==> src/rtl/measure_pkg.sv <==
// Shared types and constants for the measure unit.
// Latency: none (declarations only).
// Backpressure: none (declarations only).
package measure_pkg;

    typedef enum logic [1:0] {
        IDLE      = 2'd0,
        REQ       = 2'd1,
        WAIT_DONE = 2'd2,
        SETTLE    = 2'd3
    } dac_arb_state_t;

    // Threshold width matches the channel measure controller's threshold port.
    localparam int DAC_W_DEFAULT  = 16;
    localparam int SETTLE_DEFAULT = 16;

endpackage

==> src/rtl/rr_pick.sv <==
// Round-robin selector: first set request at or after ptr_i, scanning upward with wrap.
// Latency: combinational.
// Backpressure: none; the caller decides when to consume the pick.
module rr_pick #(
    parameter int N_CH  = 4,
    parameter int PTR_W = $clog2(N_CH)
) (
    input  logic [N_CH-1:0]  req_i,
    input  logic [PTR_W-1:0] ptr_i,
    output logic             any_o,
    output logic [PTR_W-1:0] idx_o
);

    int w_pos;

    // Walk offsets from farthest to nearest so the nearest hit overrides the rest.
    always_comb begin
        any_o = 1'b0;
        idx_o = '0;
        w_pos = 0;
        for (int k = N_CH - 1; k >= 0; k--) begin
            w_pos = int'(ptr_i) + k;
            if (w_pos >= N_CH) begin
                w_pos = w_pos - N_CH;
            end
            if (req_i[w_pos]) begin
                any_o = 1'b1;
                idx_o = PTR_W'(w_pos);
            end
        end
    end

endmodule

==> src/rtl/dac_share_arb.sv <==
// Shares one threshold DAC among N_CH channels: captures posted writes, serialises them round-robin.
// Latency: strobe -> dac_req_o in 2 cycles when idle; rdy returns SETTLE_CYCLES+1 cycles after done.
// Backpressure: dac_req_o held until dac_ack_i; per-channel rdy low while a write is pending or in flight.
module dac_share_arb
    import measure_pkg::*;
#(
    parameter int N_CH          = 4,
    parameter int DAC_W         = DAC_W_DEFAULT,
    parameter int SETTLE_CYCLES = SETTLE_DEFAULT
) (
    input  logic                      clk_i,
    input  logic                      arst_i,
    input  logic [N_CH*DAC_W-1:0]     ch_threshold_i,
    input  logic [N_CH-1:0]           ch_threshold_wre_i,
    output logic [N_CH-1:0]           ch_threshold_rdy_o,
    output logic [DAC_W-1:0]          dac_data_o,
    output logic [$clog2(N_CH)-1:0]   dac_addr_o,
    output logic                      dac_req_o,
    input  logic                      dac_ack_i,
    input  logic                      dac_done_i
);

    localparam int PTR_W = $clog2(N_CH);
    localparam int CNT_W = (SETTLE_CYCLES > 1) ? $clog2(SETTLE_CYCLES) : 1;

    dac_arb_state_t     r_state;
    logic [N_CH-1:0]    r_pend;
    logic [DAC_W-1:0]   r_val [N_CH];
    logic [PTR_W-1:0]   r_ptr;
    logic [PTR_W-1:0]   r_gnt;
    logic [CNT_W-1:0]   r_cnt;
    logic               r_req;
    logic [DAC_W-1:0]   r_data;
    logic [PTR_W-1:0]   r_addr;
    logic [N_CH-1:0]    r_rdy;

    logic               w_any;
    logic [PTR_W-1:0]   w_idx;
    logic               w_grant;
    logic [N_CH-1:0]    w_pend_nxt;
    logic               w_busy_nxt;
    logic [PTR_W-1:0]   w_gnt_nxt;

    rr_pick #(
        .N_CH  (N_CH),
        .PTR_W (PTR_W)
    ) u_pick (
        .req_i (r_pend),
        .ptr_i (r_ptr),
        .any_o (w_any),
        .idx_o (w_idx)
    );

    assign w_grant   = (r_state == IDLE) && w_any;
    assign w_gnt_nxt = w_grant ? w_idx : r_gnt;

    // Pending flags: a new strobe wins over the grant clearing the same channel.
    always_comb begin
        w_pend_nxt = r_pend;
        for (int i = 0; i < N_CH; i++) begin
            if (ch_threshold_wre_i[i]) begin
                w_pend_nxt[i] = 1'b1;
            end else if (w_grant && (w_idx == PTR_W'(i))) begin
                w_pend_nxt[i] = 1'b0;
            end
        end
    end

    // Whether the FSM will be away from IDLE next cycle; feeds the registered rdy.
    always_comb begin
        w_busy_nxt = 1'b0;
        case (r_state)
            IDLE:      w_busy_nxt = w_any;
            REQ:       w_busy_nxt = 1'b1;
            WAIT_DONE: w_busy_nxt = !(dac_done_i && (SETTLE_CYCLES == 0));
            SETTLE:    w_busy_nxt = (r_cnt != '0);
            default:   w_busy_nxt = 1'b0;
        endcase
    end

    // Per-channel capture of posted thresholds; newest strobe overwrites.
    always_ff @(posedge clk_i or posedge arst_i) begin
        if (arst_i) begin
            r_pend <= '0;
            for (int i = 0; i < N_CH; i++) begin
                r_val[i] <= '0;
            end
        end else begin
            r_pend <= w_pend_nxt;
            for (int i = 0; i < N_CH; i++) begin
                if (ch_threshold_wre_i[i]) begin
                    r_val[i] <= ch_threshold_i[i*DAC_W +: DAC_W];
                end
            end
        end
    end

    // Transaction FSM: grant, hold request until ack, wait for done, then settle.
    always_ff @(posedge clk_i or posedge arst_i) begin
        if (arst_i) begin
            r_state <= IDLE;
            r_ptr   <= '0;
            r_gnt   <= '0;
            r_cnt   <= '0;
            r_req   <= 1'b0;
            r_data  <= '0;
            r_addr  <= '0;
        end else begin
            case (r_state)
                IDLE: begin
                    if (w_any) begin
                        r_gnt   <= w_idx;
                        r_data  <= r_val[w_idx];
                        r_addr  <= w_idx;
                        r_ptr   <= (w_idx == PTR_W'(N_CH - 1)) ? '0 : w_idx + PTR_W'(1);
                        r_req   <= 1'b1;
                        r_state <= REQ;
                    end
                end
                REQ: begin
                    if (dac_ack_i) begin
                        r_req   <= 1'b0;
                        r_state <= WAIT_DONE;
                    end
                end
                WAIT_DONE: begin
                    if (dac_done_i) begin
                        if (SETTLE_CYCLES == 0) begin
                            r_state <= IDLE;
                        end else begin
                            r_cnt   <= CNT_W'(SETTLE_CYCLES - 1);
                            r_state <= SETTLE;
                        end
                    end
                end
                SETTLE: begin
                    if (r_cnt == '0) begin
                        r_state <= IDLE;
                    end else begin
                        r_cnt <= r_cnt - CNT_W'(1);
                    end
                end
                default: r_state <= IDLE;
            endcase
        end
    end

    // rdy registered from next-cycle pending/in-flight status so it tracks state with no lag.
    always_ff @(posedge clk_i or posedge arst_i) begin
        if (arst_i) begin
            r_rdy <= '1;
        end else begin
            for (int i = 0; i < N_CH; i++) begin
                r_rdy[i] <= !w_pend_nxt[i] && !(w_busy_nxt && (w_gnt_nxt == PTR_W'(i)));
            end
        end
    end

    assign ch_threshold_rdy_o = r_rdy;
    assign dac_data_o         = r_data;
    assign dac_addr_o         = r_addr;
    assign dac_req_o          = r_req;

endmodule

==> config.mk <==
export PLATFORM = ihp-sg13g2
export DESIGN_NAME = dac_share_arb
export DESIGN_NICKNAME = d
export VERILOG_FILES = /design/src/rtl/measure_pkg.sv /design/src/rtl/rr_pick.sv /design/src/rtl/dac_share_arb.sv
export SDC_FILE = /design/constraint.sdc
export NUM_CORES = 1
export LEC_CHECK = 0
export BUFFER_PORTS_ARGS = -buffer_cell sg13g2_buf_2
export CAP_MARGIN = 25
export CORE_UTILIZATION = 60
export DETAILED_ROUTE_END_ITERATION = 16
export GPL_TIMING_DRIVEN = 0
export PLACE_DENSITY = 0.95
export SETUP_SLACK_MARGIN = 0.3
export SLEW_MARGIN = 20
export SYNTH_ARGS = -nofsm -noshare
export SYNTH_HDL_FRONTEND = slang
export SYNTH_SLANG_ARGS = --single-unit
==> constraint.sdc <==
create_clock -name clk_i -period 5.6 [get_ports clk_i]
set_input_delay 0.56 -clock clk_i [delete_from_list [all_inputs] [get_ports clk_i]]
set_output_delay 0.56 -clock clk_i [all_outputs]
set_load 0.01 [all_outputs]
---- After elaboration in Yosys (flattened, before gate mapping) ----
Cells that the tools add are included.
word-level totals
  register bits after elaboration ......... 99
  input bits .............................. 72
  output and inout port bits .............. 23
  word-level logic and storage cells ...... 127
operators by class
  add/subtract/negate cells ............... 9
  $lt $le $gt $ge ......................... 9
  equality and inequality tests ........... 14
  muxes and demuxes ....................... 49
  bitwise gates (word level) .............. 1
  reduce and logical (&&, ||, !) cells .... 33
operators with widths
  kind                                                                                  count
  32-bit by 4-bit less-than comparator with 1-bit output, second input constant         4
  32-bit 2-to-1 mux                                                                     4
  32-bit by 4-bit greater-or-equal comparator with 1-bit output, second input constant  3
  32-bit by 4-bit subtractor with 32-bit output, second input constant                  3
  16-bit binary-select mux with 2-bit select                                            1
  16-bit 2-to-1 mux                                                                     2
  1-bit 2-to-1 mux                                                                      22
  2-bit 2-to-1 mux                                                                      10
  1-bit logical AND                                                                     13
  2-bit == test, second input constant                                                  6
  1-bit binary-select mux with 2-bit select                                             4
  1-bit zero test                                                                       8
  4-bit 2-to-1 mux                                                                      2
  2-bit inequality test, second input constant                                          4
  2-bit one-hot mux with 4 select lines                                                 1
  4-bit one-hot mux with 2 select lines                                                 1
  2-bit by 2-bit adder with 3-bit output, second input constant                         2
  2-bit by 1-bit == test with 1-bit output, second input constant                       3
  2-bit zero test                                                                       3
  3-bit AND reduction                                                                   2
  4-bit zero test                                                                       1
  4-bit AND reduction                                                                   1
  2-bit nonzero test                                                                    2
  4-bit nonzero test                                                                    1
  other kinds (12)                                                                      12

---- Logic depth before layout (Yosys ltp) ----
  depth in word-level cells ............... 16
  mapped depth ............................ 10
  gate-level depth less buffers ........... 5

---- By module ----
From an unflattened synthesis, not the netlist that was laid out.
unflattened totals
  cell total of the unflattened synthesis .. 299
  area total of the unflattened synthesis .. 7,840.0 um^2
modules (own cells, without submodules)
  module         times used  cells each  area an instance (um^2)  sequential area each (um^2)
  dac_share_arb  1           287         7,709.3                  4,849.9
  rr_pick        1           12          130.6                    0.0

---- Least setup slack after synthesis ----
OpenSTA, ideal clock, no wires.
  path type ............................... in2reg
  start point ............................. in ch_threshold_wre_i[2]
  end point ............................... reg r_val[16] in the netlist's numbering
  setup time .............................. 0.122 ns
  data arrival time ....................... 1.158 ns
  required time ........................... 5.478 ns
  setup slack ............................. 4.320 ns
  stages .................................. 3
  path buffers ............................ 2
  cells stage by stage .................... buf_1 > buf_1 > mux2_1
RTL lines
  element                          RTL line             source
  from (decl)                      dac_share_arb.sv:14  input logic [N_CH-1:0] ch_threshold_wre_i,
  to (signal, indexed assignment)  dac_share_arb.sv:92  r_val[i] <= ch_threshold_i[i*DAC_W +: DAC_W];
  to (decl)                        dac_share_arb.sv:28  logic [DAC_W-1:0] r_val [N_CH];
No word-level cell between the ends.

---- Worst setup path after layout ----
  start point ............................. reg r_ptr[1]
  end point ............................... reg r_rdy[0] (netlist: ch_threshold_rdy_o[0])
on the way
  longest elaborated chain between the ends .. 16
  elaborated cells on any way between the ends .. 47
  those cells by class .................... add/sub: 7; order compare: 4; mux: 28; reduce/logical: 8
ends and longest elaborated chain
  element                                                                                                                                RTL line                                   source
  from (decl)                                                                                                                            dac_share_arb.sv:29                        logic [PTR_W-1:0] r_ptr;
  from (signal assigned)                                                                                                                 dac_share_arb.sv:115                       r_ptr <= (w_idx == PTR_W'(N_CH - 1)) ? '0 : w_idx + PTR_W'(1);
  2-bit by 2-bit adder with 3-bit output                                                                                                 rr_pick.sv:22                              w_pos = int'(ptr_i) + k;
  32-bit by 4-bit subtractor with 32-bit output / 32-bit by 4-bit greater-or-equal comparator with 1-bit output (equally long branches)  rr_pick.sv:24, rr_pick.sv:23
  32-bit 2-to-1 mux                                                                                                                      rr_pick.sv:23                              if (w_pos >= N_CH) begin
  1-bit binary-select mux with 2-bit select                                                                                              rr_pick.sv:26                              if (req_i[w_pos]) begin
  1-bit 2-to-1 mux (implied by the code) (2 in series)                                                                                   rr_pick.sv:26
  2-bit 2-to-1 mux / 1-bit 2-to-1 mux (equally long branches) (4 in series)                                                              rr_pick.sv:26
  2-bit zero test / 1-bit logical AND (equally long branches)                                                                            dac_share_arb.sv:63, dac_share_arb.sv:54
  1-bit logical AND / 2-bit 2-to-1 mux (equally long branches)                                                                           dac_share_arb.sv:63, dac_share_arb.sv:55
  1-bit 2-to-1 mux / 2-bit zero test (equally long branches)                                                                             dac_share_arb.sv:63, dac_share_arb.sv:154
  1-bit 2-to-1 mux / 1-bit logical AND (equally long branches)                                                                           dac_share_arb.sv:61, dac_share_arb.sv:154
  1-bit zero test                                                                                                                        dac_share_arb.sv:154                       r_rdy[i] <= !w_pend_nxt[i] && !(w_busy_nxt && (w_gnt_nxt == PTR_W'(i)));
  1-bit logical AND *                                                                                                                    dac_share_arb.sv:154
  to (signal, indexed assignment)                                                                                                        dac_share_arb.sv:154
  to (decl)                                                                                                                              dac_share_arb.sv:35                        logic [N_CH-1:0] r_rdy;
Every way passes the cells marked *; elsewhere a longest branch is shown, timed or not. The select of a mux whose other input is x is not followed.
A chain may end at the register's enable or synchronous reset.

==> impl_metrics.json <==
{
  "rows": 31,
  "grt_pass1_vias": 4060,
  "grt_max_degree": 17,
  "finClkSkew_ps": 6.928,
  "placed_cell_area_um2": 9667,
  "final.setup.tns_ps": 0,
  "whs_ps": 314.4,
  "die-area_um2": 23790,
  "ys.warnings.count": 1,
  "status": "finished with violations",
  "synth_largest_area_cell": "dfrbpq_1",
  "pin_count": 95,
  "layout_setup_ws_ps": 3955,
  "period_share": 0.2937,
  "portBuffers": 90,
  "antenna_found_initial": 0,
  "vdd_ir_drop_max_mv": 2.862,
  "area_growth_pct": 18.74,
  "pwr-share-comb": 0.247,
  "crit_chain": "buf_8 > buf_1 > nand2_1 > a221oi_1 > o21ai_1 > buf_4 > buf_1 > a221oi_1 > a21o_1",
  "tightest_slew_ps": 285.6,
  "reg2reg_depth": 9,
  "routedWlPerCell_um": 31.95,
  "start_util": 0.6141,
  "numCtsBuffers": 17,
  "taps": 0,
  "drv_slew": 0,
  "synth.area.top_cells": "dfrbpq_1 (57%), mux2_1 (14%), a21o_1 (6.0%)",
  "post-route-util": 0.7291,
  "cts_tree": "done",
  "drcViolationCount": 0,
  "cts_setup_buffers": 0,
  "cp_max_fo": 8,
  "grt_usage": 0.1096,
  "drv_cap": 0,
  "violations": "fanout limit",
  "gp_congestion": 0.5257,
  "cts_max_path_buffers": 2,
  "synth_ff_type": "dfrbpq_1",
  "worstHoldPathType": "flop to flop",
  "core_area_um2": 13890,
  "synthCells": 426,
  "cts_sinks": 99,
  "syn_area_um2": 8531,
  "regToRegEndpoint": "ch_threshold_rdy_o[0]$_DFF_PP1_",
  "rsz0062_at_grt": "no",
  "critPathLaunchType": "flop",
  "cts_hold_buf": 0,
  "path_clk_slew_ps": 40,
  "synth_top_area_share": 0.5685,
  "layout-drive-gt1-share": 0.2017,
  "ff2ff_setup_slack_ps": 3960,
  "cellPowerDensity_nw_per_um2": 207.0,
  "grt_remaining_overflow": 0,
  "antenna_cells": 0,
  "synth.avg_cell_area_um2": 20.03,
  "sequentialPowerShare": 0.562,
  "drv_fanout": 1,
  "cp_slowest_cell": "a221oi_1",
  "root_buffer": "buf_4",
  "drt-pass1-iter-count": 4,
  "setup_viol": 0,
  "final.fill_count": 548,
  "fmax_ghz": 0.6080,
  "die_h_um": 154.2,
  "endpoint": "ch_threshold_rdy_o[0]$_DFF_PP1_",
  "end_kind": "flop",
  "htree_levels": 4,
  "max_stage_delay_ps": 260,
  "drt-total-wl_um": 18850,
  "power_leakage_nw": 319.4,
  "path_buf_inv": 4,
  "p_int_mw": 1.552,
  "stdcell_area_um2": 10130,
  "ant_nets": 0,
  "yosysSeqAreaShare": 0.5685,
  "via_per_inst": 6.714,
  "cp.depth": 9,
  "slew-limit-headroom": 0.8861,
  "insertion_delay_ps": 350,
  "layout_min_cycle_time_ps": 1645,
  "die_x_um": 154.2,
  "worstPathRequired_ps": 5830,
  "synth_cell_type_count": 30,
  "num_vias": 3961,
  "syn_nets": 498,
  "r2r-start": "r_ptr[1]$_DFFE_PP0P_",
  "cts_resized": 0,
  "critPathKind": "flop to flop",
  "drtIter0Drc": 237,
  "hpwl_um": 14940,
  "crit_start": "r_ptr[1]$_DFFE_PP0P_",
  "power_frac_clock": 0.191,
  "synth-seq-cells": 99,
  "arrival_ps": 1880,
  "grt_pass1_wl_um": 29140,
  "hold_viol_final": 0,
  "nets": 651,
  "swShare": 0.2596,
  "crit_family": "compound AO/OA/AOI/OAI gates",
  "p_sw_mw": 0.5443,
  "place_ws_ps": 3886
}
## area by class of cell
cell class                 instances  area (µm²)  area share
sequential                        99        4850      0.4788
multi-input combinational        281        3308      0.3265
timing repair buffer             134        1136      0.1121
clock buffer                      17       391.9     0.03869
buffer                            36       319.3     0.03152
clock inverter                    13       70.76    0.006985
inverter                          10       54.43    0.005373
## layer usage
layer,up-vias,global-route usage,share of wire,wire [µm]
Metal1,1918,-,-,-
Metal2,1837,0.2859,0.52,9722
Metal3,204,0.1618,0.43,8076
Metal4,2,0.006157,0.055,1034
Metal5,-,0,0.00074,14
## per-stage QoR
step                      cells  power, mW
after floorplan             426      1.485
after global placement      516      1.623
after detailed placement    560      1.689
after CTS                   590      2.091
after global routing        590      2.186
final                       590      2.097
## state kept, by name, indices dropped and copies added (netlist names)
signal / cells
r_state: 2
r_pend: 4
ch_threshold_rdy_o: 4
r_cnt: 4
dac_data_o: 16
r_val: 64
r_ptr: 2
dac_addr_o: 2
dac_req_o: 1
## Yosys cell counts, types with 2 or more instances
cell type,instances
buf_1,29
nor4_2,2
buf_2,2
a221oi_1,3
nor3_1,2
a21o_1,40
buf_8,2
o21ai_1,44
nand3_1,51
and2_1,3
nand2b_1,5
dfrbpq_1,99
nor2_1,8
a22oi_1,3
inv_1,10
nand2_1,24
buf_4,3
mux2_1,64
or3_1,3
a21oi_1,14
or2_1,6
## cells in the final DEF, fill, tap and decap left out, types with 8 or more instances in the layout
cell / netlist / layout
buf_1: 29 / 73
mux2_1: 64 / 64
a21oi_1: 14 / 14
inv_1: 10 / 23
nand3_1: 51 / 51
buf_8: 2 / 18
dfrbpq_1: 99 / 99
o21ai_1: 44 / 44
nand2_1: 24 / 24
nor2_1: 8 / 8
a21o_1: 40 / 40
buf_2: 2 / 92
## worst min path at each step
| stage | start | end | slack [ps] | cells after the start |
|---|---|---|---|---|
| floorplan | r_val[25]$_DFFE_PP0P_ | r_val[25]$_DFFE_PP0P_ | 300 | 1 |
| global placement | dac_data_o[4]$_DFFE_PP0P_ | dac_data_o[4]$_DFFE_PP0P_ | 290 | 2 |
| detailed placement | dac_data_o[5]$_DFFE_PP0P_ | dac_data_o[5]$_DFFE_PP0P_ | 300 | 2 |
| CTS | dac_data_o[5]$_DFFE_PP0P_ | dac_data_o[5]$_DFFE_PP0P_ | 310 | 2 |
| global route | r_val[53]$_DFFE_PP0P_ | r_val[53]$_DFFE_PP0P_ | 330 | 1 |
| finish | dac_data_o[7]$_DFFE_PP0P_ | dac_data_o[7]$_DFFE_PP0P_ | 310 | 2 |
## power by group through the flow
stage	Sequential [mW]	Clock [mW]	Combinational, mW
2_1_floorplan	1.18	0	0.302
3_3_place_gp	1.18	0	0.439
3_5_place_dp	1.19	0	0.503
4_1_cts	1.18	0.405	0.508
5_1_grt	1.19	0.432	0.565
6_report	1.18	0.401	0.517
## kinds of logic after synthesis
kind of cell / Yosys count / synth area share
and+or+nand+nor: 112 / 0.1197
xor gates and xnor gates: 1 / 0.001701
DFF: 99 / 0.5685
AOI/OAI and AO/OA: 104 / 0.1301
buffers and inverters: 46 / 0.04381
muxes: 64 / 0.1361
## tightest hold or removal path: stages, from the launching register on
cell and delay, ps:
dfrbpq_1 190, nand2_1 40, nand3_1 50
(Power assumes the default switching activity.)
